$ cat src/rtl/mux2_4_rr_arbiter_pkg.sv
// Shared definitions for the two-requester round-robin arbiter around mux2_4:
// FSM state encodings, mux select encodings and a small state-to-side helper.
package mux2_4_rr_arbiter_pkg;

    typedef enum logic [1:0] {
        ST_IDLE = 2'd0,
        ST_GA   = 2'd1,
        ST_GB   = 2'd2
    } state_e;

    localparam logic SEL_A = 1'b0;
    localparam logic SEL_B = 1'b1;

    // Which side a grant state belongs to; IDLE maps to A, which matches sel's idle value.
    function automatic logic side_of(input state_e st);
        logic side;
        if (st == ST_GB) begin
            side = SEL_B;
        end else begin
            side = SEL_A;
        end
        return side;
    endfunction

endpackage

$ cat src/rtl/mux2_4.sv
// Existing 4-bit 2:1 multiplexer: Out follows A when s is 0, otherwise B.
module mux2_4 (
    output logic [3:0] Out,
    input  logic [3:0] A,
    input  logic [3:0] B,
    input  logic       s
);

    // Plain select; no storage.
    always_comb begin
        if (s == 1'b0) begin
            Out = A;
        end else begin
            Out = B;
        end
    end

endmodule

$ cat src/rtl/mux2_4_rr_arbiter.sv
// Round-robin arbiter that owns the mux2_4 select and hands the shared mux to
// requester A or B, presenting the selected word through a valid/ready handshake.
module mux2_4_rr_arbiter
    import mux2_4_rr_arbiter_pkg::*;
#(
    parameter int W        = 4,
    parameter int MAX_HOLD = 4
) (
    input  logic         clk,
    input  logic         rst_n,
    input  logic         req_a,
    input  logic [W-1:0] a,
    input  logic         req_b,
    input  logic [W-1:0] b,
    output logic         gnt_a,
    output logic         gnt_b,
    output logic         sel,
    output logic         out_valid,
    input  logic         out_ready,
    output logic [W-1:0] out
);

    localparam int                CNT_W     = (MAX_HOLD > 1) ? $clog2(MAX_HOLD) : 1;
    localparam logic [CNT_W-1:0]  HOLD_LAST = CNT_W'(MAX_HOLD - 1);
    localparam logic [CNT_W-1:0]  HOLD_ONE  = CNT_W'(1);
    localparam logic [CNT_W-1:0]  HOLD_ZERO = CNT_W'(0);

    state_e           state_r;
    state_e           state_nxt_s;
    logic [CNT_W-1:0] hold_cnt_r;
    logic [CNT_W-1:0] hold_cnt_nxt_s;
    logic             last_r;
    logic             last_nxt_s;
    logic             gnt_a_r;
    logic             gnt_b_r;
    logic             sel_r;
    logic             gnt_a_nxt_s;
    logic             gnt_b_nxt_s;
    logic             sel_nxt_s;
    logic             valid_s;
    logic             xfer_s;
    logic             hold_full_s;

    assign valid_s     = (gnt_a_r & req_a) | (gnt_b_r & req_b);
    assign xfer_s      = valid_s & out_ready;
    assign hold_full_s = (hold_cnt_r == HOLD_LAST);

    // State, counter, last-owner and grant/select registers; reset drops any grant.
    always_ff @(posedge clk) begin
        if (!rst_n) begin
            state_r    <= ST_IDLE;
            hold_cnt_r <= HOLD_ZERO;
            last_r     <= SEL_B;
            gnt_a_r    <= 1'b0;
            gnt_b_r    <= 1'b0;
            sel_r      <= SEL_A;
        end else begin
            state_r    <= state_nxt_s;
            hold_cnt_r <= hold_cnt_nxt_s;
            last_r     <= last_nxt_s;
            gnt_a_r    <= gnt_a_nxt_s;
            gnt_b_r    <= gnt_b_nxt_s;
            sel_r      <= sel_nxt_s;
        end
    end

    // Next-state: owner keeps the mux until it drops req or exhausts its hold budget with a waiter.
    always_comb begin
        state_nxt_s = state_r;
        case (state_r)
            ST_IDLE: begin
                if (req_a && req_b) begin
                    if (last_r == SEL_A) begin
                        state_nxt_s = ST_GB;
                    end else begin
                        state_nxt_s = ST_GA;
                    end
                end else if (req_a) begin
                    state_nxt_s = ST_GA;
                end else if (req_b) begin
                    state_nxt_s = ST_GB;
                end else begin
                    state_nxt_s = ST_IDLE;
                end
            end
            ST_GA: begin
                if (!req_a) begin
                    state_nxt_s = req_b ? ST_GB : ST_IDLE;
                end else if (xfer_s && hold_full_s && req_b) begin
                    state_nxt_s = ST_GB;
                end else begin
                    state_nxt_s = ST_GA;
                end
            end
            ST_GB: begin
                if (!req_b) begin
                    state_nxt_s = req_a ? ST_GA : ST_IDLE;
                end else if (xfer_s && hold_full_s && req_a) begin
                    state_nxt_s = ST_GA;
                end else begin
                    state_nxt_s = ST_GB;
                end
            end
            default: begin
                state_nxt_s = ST_IDLE;
            end
        endcase
    end

    // Hold counter counts accepted words per grant; a stall freezes it, a lone owner wraps it.
    always_comb begin
        hold_cnt_nxt_s = hold_cnt_r;
        if (state_nxt_s != state_r) begin
            hold_cnt_nxt_s = HOLD_ZERO;
        end else if (xfer_s) begin
            if (hold_full_s) begin
                hold_cnt_nxt_s = HOLD_ZERO;
            end else begin
                hold_cnt_nxt_s = hold_cnt_r + HOLD_ONE;
            end
        end else begin
            hold_cnt_nxt_s = hold_cnt_r;
        end
    end

    // Remember the side being left so the next idle tie goes the other way.
    always_comb begin
        last_nxt_s = last_r;
        if ((state_r != ST_IDLE) && (state_nxt_s != state_r)) begin
            last_nxt_s = side_of(state_r);
        end else begin
            last_nxt_s = last_r;
        end
    end

    // Grant and select decoded from the next state so they register together with it.
    always_comb begin
        gnt_a_nxt_s = 1'b0;
        gnt_b_nxt_s = 1'b0;
        sel_nxt_s   = SEL_A;
        case (state_nxt_s)
            ST_GA: begin
                gnt_a_nxt_s = 1'b1;
                sel_nxt_s   = SEL_A;
            end
            ST_GB: begin
                gnt_b_nxt_s = 1'b1;
                sel_nxt_s   = SEL_B;
            end
            default: begin
                gnt_a_nxt_s = 1'b0;
                gnt_b_nxt_s = 1'b0;
                sel_nxt_s   = SEL_A;
            end
        endcase
    end

    mux2_4 u_mux (
        .Out (out),
        .A   (a),
        .B   (b),
        .s   (sel_r)
    );

    assign gnt_a     = gnt_a_r;
    assign gnt_b     = gnt_b_r;
    assign sel       = sel_r;
    assign out_valid = valid_s;

endmodule

$ cat config.mk
export PLATFORM = ihp-sg13g2
export DESIGN_NAME = mux2_4_rr_arbiter
export DESIGN_NICKNAME = d
export VERILOG_FILES = /design/src/rtl/mux2_4_rr_arbiter_pkg.sv /design/src/rtl/mux2_4.sv /design/src/rtl/mux2_4_rr_arbiter.sv
export SDC_FILE = /design/constraint.sdc
export NUM_CORES = 1
export LEC_CHECK = 0
export BUFFER_PORTS_ARGS = -buffer_cell sg13g2_buf_1
export CAP_MARGIN = 15
export CORE_AREA = 24 24 87 90
export CTS_CLUSTER_DIAMETER = 100
export DETAILED_ROUTE_END_ITERATION = 6
export DIE_AREA = 0 0 111 114
export MAX_ROUTING_LAYER = Metal4
export REMOVE_ABC_BUFFERS = 1
export SLEW_MARGIN = 15
export SYNTH_ARGS = -nofsm -noshare
export SYNTH_HDL_FRONTEND = slang
export SYNTH_SLANG_ARGS = --single-unit
$ cat constraint.sdc
create_clock -name clk -period 1.35 [get_ports clk]
set_input_delay 0.0675 -clock clk [delete_from_list [all_inputs] [get_ports clk]]
set_output_delay 0.0675 -clock clk [all_outputs]
set_load 0.02 [all_outputs]
$ cat ihp-sg13g2_excerpts/config.mk
# From ihp-sg13g2/config.mk (excerpt)
# The design's config.mk overrides what is set with ?=.
export DONT_USE_CELLS += \
sg13g2_lgcp_1 \
sg13g2_sighold \
sg13g2_slgcp_1 \
sg13g2_dfrbp_2
export IO_PLACER_V ?= Metal2
export IO_PLACER_H ?= Metal3
export MIN_ROUTING_LAYER    ?= Metal2
export MAX_ROUTING_LAYER    ?= Metal5
$ cat ihp-sg13g2_excerpts/tech.lef
# From ihp-sg13g2/lef/sg13g2_tech.lef (excerpt)
LAYER Metal2
  TYPE ROUTING ;
  DIRECTION VERTICAL ;
  PITCH 0.48 ;
  WIDTH 0.20 ;
END Metal2
LAYER Metal3
  TYPE ROUTING ;
  DIRECTION HORIZONTAL ;
  PITCH 0.42 ;
  WIDTH 0.20 ;
END Metal3
LAYER Metal4
  TYPE ROUTING ;
  DIRECTION VERTICAL ;
  PITCH 0.48 ;
  WIDTH 0.20 ;
END Metal4
LAYER Metal5
  TYPE ROUTING ;
  DIRECTION HORIZONTAL ;
  PITCH 0.42 ;
  WIDTH 0.20 ;
END Metal5
# From ihp-sg13g2/lef/sg13g2_stdcell.lef (excerpt)
SITE CoreSite
  CLASS CORE ;
  SIZE 0.48 BY 3.78 ;
END CoreSite
$ cat ihp-sg13g2_excerpts/setRC.tcl
# From ihp-sg13g2/setRC.tcl (excerpt)
# kohm/um and pF/um, for estimates until the routed wires are extracted.
set_layer_rc -layer Metal2 -resistance 2.53519E-03 -capacitance 1.69121E-04
set_layer_rc -layer Metal3 -resistance 1.54329E-03 -capacitance 1.82832E-04
set_layer_rc -layer Metal4 -resistance 6.31424E-04 -capacitance 1.66454E-04
set_layer_rc -layer Metal5 -resistance 6.84051E-04 -capacitance 8.57431E-05
set_wire_rc -signal -resistance 2.07259E-03 -capacitance 1.73072E-04
set_wire_rc -clock -resistance 2.48603E-03 -capacitance 1.44812E-04
$ cat ihp-sg13g2_excerpts/cells.lib
/* Excerpt of the cell library that the flow read, with its values unchanged. Cells: for some kinds
   of gate, the type with the most instances after synthesis. It also covers part of the worst setup
   path after synthesis. Some of that path's arcs have their delay table, in full. Of an arc's
   conditions, only those that set its delay on the path are kept. The other tables are samples, cut
   to their first index points. Other cells, attributes and tables are omitted. */
/* ihp-sg13g2/lib/sg13g2_stdcell_typ_1p20V_25C.lib */
library (sg13g2_stdcell_typ_1p20V_25C) {
  delay_model : table_lookup;
  capacitive_load_unit (1,pf);
  leakage_power_unit : "1pW";
  time_unit : "1ns";
  voltage_unit : "1V";
  nom_temperature : 25;
  nom_voltage : 1.2;
  operating_conditions (sg13g2_stdcell_typ_1p20V_25C) {
    process : 1;
    temperature : 25;
    voltage : 1.2;
  }
  power_lut_template (POWER_7x7ds1) {
    variable_1 : input_transition_time;
    variable_2 : total_output_net_capacitance;
  }
  lu_table_template (TIMING_DELAY_7x7ds1) {
    variable_1 : input_net_transition;
    variable_2 : total_output_net_capacitance;
  }
  power_lut_template (passive_POWER_7x1ds1) {
    variable_1 : input_transition_time;
  }
  cell (sg13g2_a22oi_1) {
    area : 10.8486;
    pin (Y) {
      direction : "output";
      function : "!((A1*A2)+(B1*B2))";
      timing () {
        related_pin : "A2";
        timing_sense : negative_unate;
        timing_type : combinational;
        when : "(A1 * B1)";
        cell_fall (TIMING_DELAY_7x7ds1) {
          index_1 ("0.0186, 0.0966, 0.174, 0.3294, 0.6408, 1.263, 2.5074");
          index_2 ("0.001, 0.0234, 0.039, 0.0648, 0.108, 0.18, 0.3");
          values ( \
            "0.0483823, 0.143352, 0.207556, 0.313234, 0.489833, 0.783476, 1.27286", \
            "0.0785711, 0.180684, 0.24529, 0.35105, 0.527692, 0.821877, 1.31111", \
            "0.0991092, 0.213344, 0.280313, 0.387183, 0.563914, 0.857796, 1.34772", \
            "0.128457, 0.267354, 0.341973, 0.455268, 0.635353, 0.929886, 1.41931", \
            "0.169431, 0.35269, 0.443231, 0.572798, 0.768603, 1.07312, 1.56514", \
            "0.22376, 0.479604, 0.596449, 0.759849, 0.99071, 1.33081, 1.84813", \
            "0.296955, 0.653392, 0.818748, 1.03711, 1.3335, 1.7479, 2.33821" \
          );
        }
      }
    }
    pin (A1) {
      direction : "input";
      capacitance : 0.00310361;
      rise_capacitance : 0.00308057;
      fall_capacitance : 0.00312665;
    }
    pin (A2) {
      direction : "input";
      capacitance : 0.00309569;
      rise_capacitance : 0.00314706;
      fall_capacitance : 0.00304433;
    }
    pin (B1) {
      direction : "input";
      capacitance : 0.00303787;
      rise_capacitance : 0.00317505;
      fall_capacitance : 0.0029007;
    }
    pin (B2) {
      direction : "input";
      capacitance : 0.00301539;
      rise_capacitance : 0.00307879;
      fall_capacitance : 0.002952;
    }
  }
  cell (sg13g2_and2_1) {
    area : 9.072;
    cell_leakage_power : 137.61;
    pin (X) {
      direction : "output";
      function : "(A*B)";
    }
    pin (A) {
      direction : "input";
      capacitance : 0.00254256;
      rise_capacitance : 0.00254437;
      fall_capacitance : 0.00254074;
    }
    pin (B) {
      direction : "input";
      capacitance : 0.00253612;
      rise_capacitance : 0.0025895;
      fall_capacitance : 0.00248274;
    }
  }
  cell (sg13g2_dfrbpq_1) {
    area : 48.9888;
    cell_leakage_power : 510.516;
    pin (Q) {
      direction : "output";
      function : "IQ";
      timing () {
        related_pin : "CLK";
        timing_sense : non_unate;
        timing_type : rising_edge;
        cell_rise (TIMING_DELAY_7x7ds1) {
          index_1 ("0.0186, 0.0966, 0.174, 0.3294, 0.6408, 1.263, 2.5074");
          index_2 ("0.001, 0.0234, 0.039, 0.0648, 0.108, 0.18, 0.3");
          values ( \
            "0.156312, 0.221556, 0.264872, 0.336742, 0.456284, 0.655461, 0.98727", \
            "0.193883, 0.259702, 0.303134, 0.374646, 0.494267, 0.693571, 1.02603", \
            "0.219552, 0.28525, 0.328671, 0.400172, 0.519756, 0.718981, 1.05283", \
            "0.258003, 0.323679, 0.367198, 0.438686, 0.558207, 0.75734, 1.0894", \
            "0.313349, 0.378983, 0.422406, 0.494019, 0.613563, 0.812697, 1.14462", \
            "0.389671, 0.455303, 0.498808, 0.570266, 0.689911, 0.889149, 1.22102", \
            "0.492522, 0.55849, 0.601935, 0.673454, 0.793027, 0.992345, 1.32417" \
          );
        }
      }
    }
    pin (CLK) {
      direction : "input";
      capacitance : 0.00276968;
      rise_capacitance : 0.00296935;
      fall_capacitance : 0.00253673;
      internal_power () {
        rise_power (passive_POWER_7x1ds1) {
          index_1 ("0.0186, 0.0966");
          values ( \
            "0.0110468, 0.0106605" \
          );
        }
      }
    }
    pin (D) {
      direction : "input";
      capacitance : 0.00141962;
      rise_capacitance : 0.00140953;
      fall_capacitance : 0.00142972;
    }
    pin (RESET_B) {
      direction : "input";
      capacitance : 0.00508666;
      rise_capacitance : 0.00509659;
      fall_capacitance : 0.00507838;
    }
    ff (IQ,IQN) {
      clear : "RESET_B'";
      clocked_on : "CLK";
      next_state : "D";
    }
  }
  cell (sg13g2_mux2_1) {
    area : 18.144;
    cell_leakage_power : 246.339;
    pin (X) {
      direction : "output";
      function : "(!S*A0)+(S*A1)";
      internal_power () {
        related_pin : "S";
        rise_power (POWER_7x7ds1) {
          index_1 ("0.0186, 0.0966");
          index_2 ("0.001, 0.0234, 0.039");
          values ( \
            "0.00907677, 0.00945737, 0.00948487", \
            "0.00898543, 0.00934673, 0.00940513" \
          );
        }
      }
    }
    pin (A0) {
      direction : "input";
      capacitance : 0.00278055;
      rise_capacitance : 0.00282301;
      fall_capacitance : 0.00273808;
    }
    pin (A1) {
      direction : "input";
      capacitance : 0.00288461;
      rise_capacitance : 0.0029269;
      fall_capacitance : 0.00284232;
    }
    pin (S) {
      direction : "input";
      capacitance : 0.00505031;
      rise_capacitance : 0.00509659;
      fall_capacitance : 0.00500403;
    }
  }
  cell (sg13g2_nor2_2) {
    area : 10.8864;
    pin (Y) {
      direction : "output";
      function : "!(A+B)";
      timing () {
        related_pin : "A";
        timing_sense : negative_unate;
        timing_type : combinational;
        cell_rise (TIMING_DELAY_7x7ds1) {
          index_1 ("0.0186, 0.0966, 0.174, 0.3294, 0.6408, 1.263, 2.5074");
          index_2 ("0.001, 0.0234, 0.039, 0.0648, 0.108, 0.18, 0.3");
          values ( \
            "0.0393946, 0.106203, 0.15156, 0.226241, 0.351065, 0.55913, 0.905332", \
            "0.0627281, 0.136898, 0.183051, 0.258155, 0.383367, 0.591488, 0.938075", \
            "0.0745904, 0.16073, 0.209575, 0.286174, 0.411712, 0.620061, 0.966714", \
            "0.0886413, 0.198483, 0.254663, 0.338018, 0.468399, 0.678387, 1.02547", \
            "0.103554, 0.253653, 0.325128, 0.424193, 0.570256, 0.792368, 1.14477", \
            "0.12346, 0.326083, 0.422011, 0.551189, 0.728166, 0.984079, 1.36435", \
            "0.151259, 0.4223, 0.551574, 0.725507, 0.961217, 1.27751, 1.72753" \
          );
        }
      }
    }
    pin (A) {
      direction : "input";
      capacitance : 0.00580332;
      rise_capacitance : 0.0057576;
      fall_capacitance : 0.00584904;
    }
    pin (B) {
      direction : "input";
      capacitance : 0.00560432;
      rise_capacitance : 0.00575112;
      fall_capacitance : 0.00545751;
    }
  }
}
[Yosys cells after proc, flatten, opt, wreduce, memory -nomap -nowiden]
Index checks and enable logic that the tools add are counted.
Storage, ports and cells
  flip-flop bits (word level): 7
  latch bits: 0
  memory bits (writable): 0
  bits in read-only memories: 0
  bits of input ports: 13
  word-level logic and storage cells: 40
  memories kept: 0
Cells by class
  add/subtract/negate cells: 1
  multipliers: 0
  divide/modulo/power cells: 0
  $lt $le $gt $ge: 0
  equal/unequal tests: 6
  shift operators: 0
  mux-type cells: 15
  bitwise gates (word level): 5
  reductions and logical operators: 8
Operators by type and width (count)
  2-bit two-way mux: 9
  2-bit == test (second input constant): 3
  2-bit case mux with 3 select lines: 1
  1-bit logical AND: 5
  2-bit by 1-bit == test with 1-bit output (second input constant): 2
  1-bit two-way mux: 4
  4-bit two-way mux: 1
  1-bit bitwise AND: 3
  2-bit by 1-bit adder with 2-bit output (second input constant): 1
  2-bit logical NOT: 1
  2-bit inequality test: 1
  2-bit nonzero test: 1
  2-bit OR reduction: 1
  1-bit inverter: 1
  1-bit OR: 1

[Depth between registers and ports, before layout]
  depth after elaboration: 10
  mapped depth: 4

[Cells and area by module]
Synthesis repeated with hierarchy kept, for this count alone.
Second synthesis, totals
  cell total of the unflattened synthesis: 53
  area, all modules: 763.8 um^2
Modules (own cells, without submodules)
  mux2_4_rr_arbiter: instances 1, cells each 49, area each 691.2 um^2
  mux2_4: instances 1, cells each 4, area each 72.6 um^2

[Worst setup path before layout]
OpenSTA, ideal clock, no wires.
  path kind: register -> register
  from: register state_r[1]
  to: register state_r[1]
  arrival: 0.802 ns
  required time: 1.227 ns
  setup slack: 0.425 ns
  cell stages (with the launch flop): 5
  path buffers: 0
  clock period less this slack: 0.925 ns
  cell sequence: dfrbpq_1 a22oi_1 nor2_2 mux2_1 a21oi_2
On the way
  word-level cells in the longest chain between the ends: 2
  elaborated cells on any way between the ends: 4
  classes of those cells: eq/ne: 2; mux: 1; reduce/logical: 1
Ends and longest elaborated chain
  from (decl): RTL line mux2_4_rr_arbiter.sv:28  | state_e state_r;
  from (signal assigned): RTL line mux2_4_rr_arbiter.sv:58  | state_r <= state_nxt_s;
  2-bit == test, or another cell as far along: RTL line mux2_4_rr_arbiter.sv:70  | case (state_r)
  2-bit case mux with 3 select lines *: RTL line mux2_4_rr_arbiter.sv:70
Every way passes the cells marked *; elsewhere a longest branch is shown, timed or not.
A chain may end at the register's enable or synchronous reset.

[Cells and area after synthesis, for the excerpt's cell types]
Instances and area
  mux2_1: count 6, area of all instances 108.9 um^2
  dfrbpq_1: count 5, area of all instances 244.9 um^2
  and2_1: count 4, area of all instances 36.3 um^2
  nor2_2: count 1, area of all instances 10.9 um^2
  a22oi_1: count 1, area of all instances 10.8 um^2
  types not in the excerpt (16): count 26, area of all instances 290.3 um^2
  all cells: count 43, area of all instances 702.1 um^2

[Worst setup path after synthesis, arc by arc]
OpenSTA, ideal clock, no wires.
Launch
  path kind: register -> register
  launch clock arrival: 0.0000 ns
Arcs
  dfrbpq_1: pins CLK->Q, edges rise->rise, input transition 0.0000 ns, fanout 7, load 0.0426 pF, arc delay 0.2659 ns, arrival at the output 0.2659 ns
  a22oi_1: pins A2->Y, edges rise->fall, input transition 0.1802 ns, fanout 5, load 0.0164 pF, arc delay 0.1792 ns, arrival at the output 0.4451 ns
  nor2_2: pins A->Y, edges fall->rise, input transition 0.1432 ns, fanout 3, load 0.0131 pF, arc delay 0.1139 ns, arrival at the output 0.5590 ns
  mux2_1: pins S->X, edges rise->fall, input transition 0.0832 ns, fanout 1, load 0.0060 pF, arc delay 0.1810 ns, arrival at the output 0.7399 ns
  a21oi_2: pins A2->Y, edges fall->rise, input transition 0.0468 ns, fanout 1, load 0.0014 pF, arc delay 0.0622 ns, arrival at the output 0.8021 ns
End of the path
  arrival: 0.8021 ns
  required time: 1.2271 ns
  setup slack: 0.4250 ns

==> results.py <==
metrics = {
    "sta": {
        "fmax_ghz": 0.943,
        "relSlewSlack_pct": 91.0,
        "tightest_slew_ps": 226,
        "fin_tns_setup_ps": 0,
        "fin_skew_ps": 5.87,
        "maxSlewViolCount": 0,
        "setup_viol": 0,
        "period_share_pct": 78.5,
        "hold_violations": 0,
        "fin_crit_ps": 1060,
        "drv_fanout": 0,
        "rsz0062_at_grt": "false",
    },
    "clock_network": {
        "cts-root-buf": "buf_2",
        "cts_sinks": 5,
        "cts_buffers": 3,
        "clk_pin_slew_ps": 40,
        "cts-htree-levels": 1,
        "cts_setup_buffers": 0,
        "hold_buffers": 0,
        "clock_latency_ps": 150,
        "cts_tree": "built",
        "ctsResizeCount": 0,
        "clock_path_buffers": 2,
    },
    "logic_synthesis": {
        "yosys_warnings": 1,
        "synth_top_cell_by_area": "dfrbpq_1",
        "syn_inst": 43,
        "synth_comb_area_leader": "simple AND/OR/NAND/NOR gates",
        "synth_top_area_share_pct": 34.9,
        "muxShareOfSynthArea_pct": 15.5,
        "synth_area_leaders": "dfrbpq_1 (35%), mux2_1 (16%), and2_1 (5.2%), a21oi_2 (4.1%), a221oi_1 (4.1%)",
        "ys_seq_elements": 5,
        "yosys.area_share.simple_pct": 23.5,
        "yosys_most_used_dff": "dfrbpq_1",
        "ys_types": 21,
        "synth_xor_area_share_pct": 4.13,
        "synth-compound-area-share_pct": 15.0,
        "synth_area_um2": 702,
        "syn_area_per_cell_um2": 16.3,
        "synth_seq_area_share_pct": 34.9,
    },
    "floorplan": {
        "die_h_um": 114,
        "die_width_um": 111,
        "taps": 0,
        "core_region_area_mm2": 0.00380,
        "ios": 21,
        "die-area_mm2": 0.0127,
        "start_util_pct": 18.5,
        "std_cell_rows": 16,
    },
    "cells_and_area": {
        "final_net_count": 86,
        "fill_cells": 284,
        "antennaDiodeCount": 0,
        "fin_util_pct": 23.7,
        "syn2layout_area_growth_pct": 28.2,
        "drive_gt1_share_pct": 9.72,
    },
    "pwr": {
        "power_switching_mw": 0.0848,
        "p_comb_share_pct": 19.5,
        "p_int_mw": 0.281,
        "pwr-share-seq_pct": 56.7,
        "leakage_nw": 181,
        "vdd_drop_max_mv": 1.47,
        "sw_frac_of_total_pct": 23.2,
        "p_clk_share_pct": 23.8,
        "powerDensity_mw_per_mm2": 406,
    },
    "critical_path": {
        "worst-path-buf-inv": 3,
        "worstSetupPathType": "reg2out",
        "worstPathRequired_ps": 1280,
        "worst_path_largest_cell_delay_ps": 200,
        "cp_max_fo": 8,
        "end_kind": "primary output",
        "crit_chain": "buf_1 -> buf_1 -> mux2_1 -> buf_1",
        "cp-start-kind": "flop",
        "cpMostUsedCell": "buf_1",
        "cp_data_arrival_time_ps": 990,
        "crit_family": "buffers and inverters",
        "crit_path_top_delay_cell": "buf_1",
    },
    "grt": {
        "grt-ovfl-total": 0,
        "first_global_vias": 371,
        "antenna_found_initial": 0,
        "grt_first_pass_wirelength_um": 2560,
        "grt_max_degree": 9,
        "track_usage_pct": 2.86,
    },
    "routing": {
        "metal4WireLength_um": 3,
        "wl_metal2_um": 710,
        "initialDrtViolationCount": 38,
        "drt_wl_total_um": 1700,
        "drc": 0,
        "top_layer": "Metal4",
        "ant_nets": 0,
        "wl_metal3_um": 982,
        "drt-vias-per-instance": 5.14,
        "vias": 370,
        "dr.pass1.iters": 4,
        "wl_per_cell_um": 23.5,
    },
    "outcome": {
        "status": "complete, no violations",
    },
    "place": {
        "dpl.hpwl_um": 1500,
        "gp_congestion": 0.746,
        "port_buffers": 20,
    },
    "job": {
        "drv_cap": 0,
    },
    "worst_hold_path": {
        "hp-class": "in2reg",
    },
}
final timing paths:
check | start | to | slack (ps) | cells past startpoint
max | state_r[1]$_SDFF_PN0_ | out[3] | 290 | 4
min | rst_n | last_r$_SDFFE_PN1P_ | 60 | 2
max reg2reg | state_r[0]$_SDFF_PN0_ | state_r[1]$_SDFF_PN0_ | 450 | 4
min reg2reg | last_r$_SDFFE_PN1P_ | last_r$_SDFFE_PN1P_ | 370 | 2
cells in the mapped netlist (all sizes together) (2+ instances only):
library cell and instances:
dfrbpq 5, a221oi 2, a21oi 4, buf 2, nand3 3, mux2 6
or3 2, inv 2, nand2b 2, xnor2 2, o21ai 2, nand3b 2
and2 4
layout make-up:
cell class | count | area, um2 | area share [%]
Inverter | 2 | 10.9 | 1.21
Timing Repair Buffer | 23 | 167 | 18.5
Multi-Input combinational cell | 33 | 408 | 45.4
Clock buffer | 3 | 27.2 | 3.02
Clock inverter | 1 | 5.44 | 0.605
Tie cell | 5 | 36.3 | 4.03
Sequential cell | 5 | 245 | 27.2
sequential cells by signal, summed over array words and instances (netlist names):
register    flops
state_r         2
last_r          1
hold_cnt_r      2
stage by stage:
stage	setup slack (ps)	hold slack [ps]	power (mW)	cell area [um2]	std cells
after floorplan	235	133	0.253	700	45
after global placement	434	211	0.280	867	68
after detailed placement	443	216	0.281	867	68
after CTS	274	56.2	0.369	900	72
after global routing	216	75.9	0.386	900	72
final	290	58.1	0.366	900	72
cell families (layout without fill, tap and decap cells):
group,Yosys count,count (layout)
compound gates,9,9
xor+xnor,2,2
buf+inv,4,29
flops,5,5
mux,6,6
other cells,1,5
simple gates,16,16
per-layer routing:
metal,GRT usage (%),vias up
Metal5,-,-
Metal2,4.17,156
Metal4,0,0
Metal3,4.01,2
Metal1,-,212
power groups by stage:
stage,combinational (mW),clock [mW],sequential [mW]
2_1_floorplan,0.0366,0,0.216
6_report,0.0712,0.0871,0.207
3_3_place_gp,0.0706,0,0.209
5_1_grt,0.0802,0.0980,0.207
3_5_place_dp,0.0719,0,0.210
4_1_cts,0.0723,0.0894,0.207
layout by cell type (no fill, tap or decap):
master	n
buf_1	23
mux2_1	6
dfrbpq_1	5
tiehi	5
and2_1	4
inv_1	3
nand3_1	3
buf_2	3
nand2b_1	2
a21oi_1	2
a221oi_1	2
xnor2_1	2
a21oi_2	2
nand3b_1	2
o21ai_1	2
a22oi_1	1
or3_2	1
nor2_2	1
or3_1	1
nor2b_1	1
nand4_1	1
Note: power is estimated with default switching activity, not from simulation.
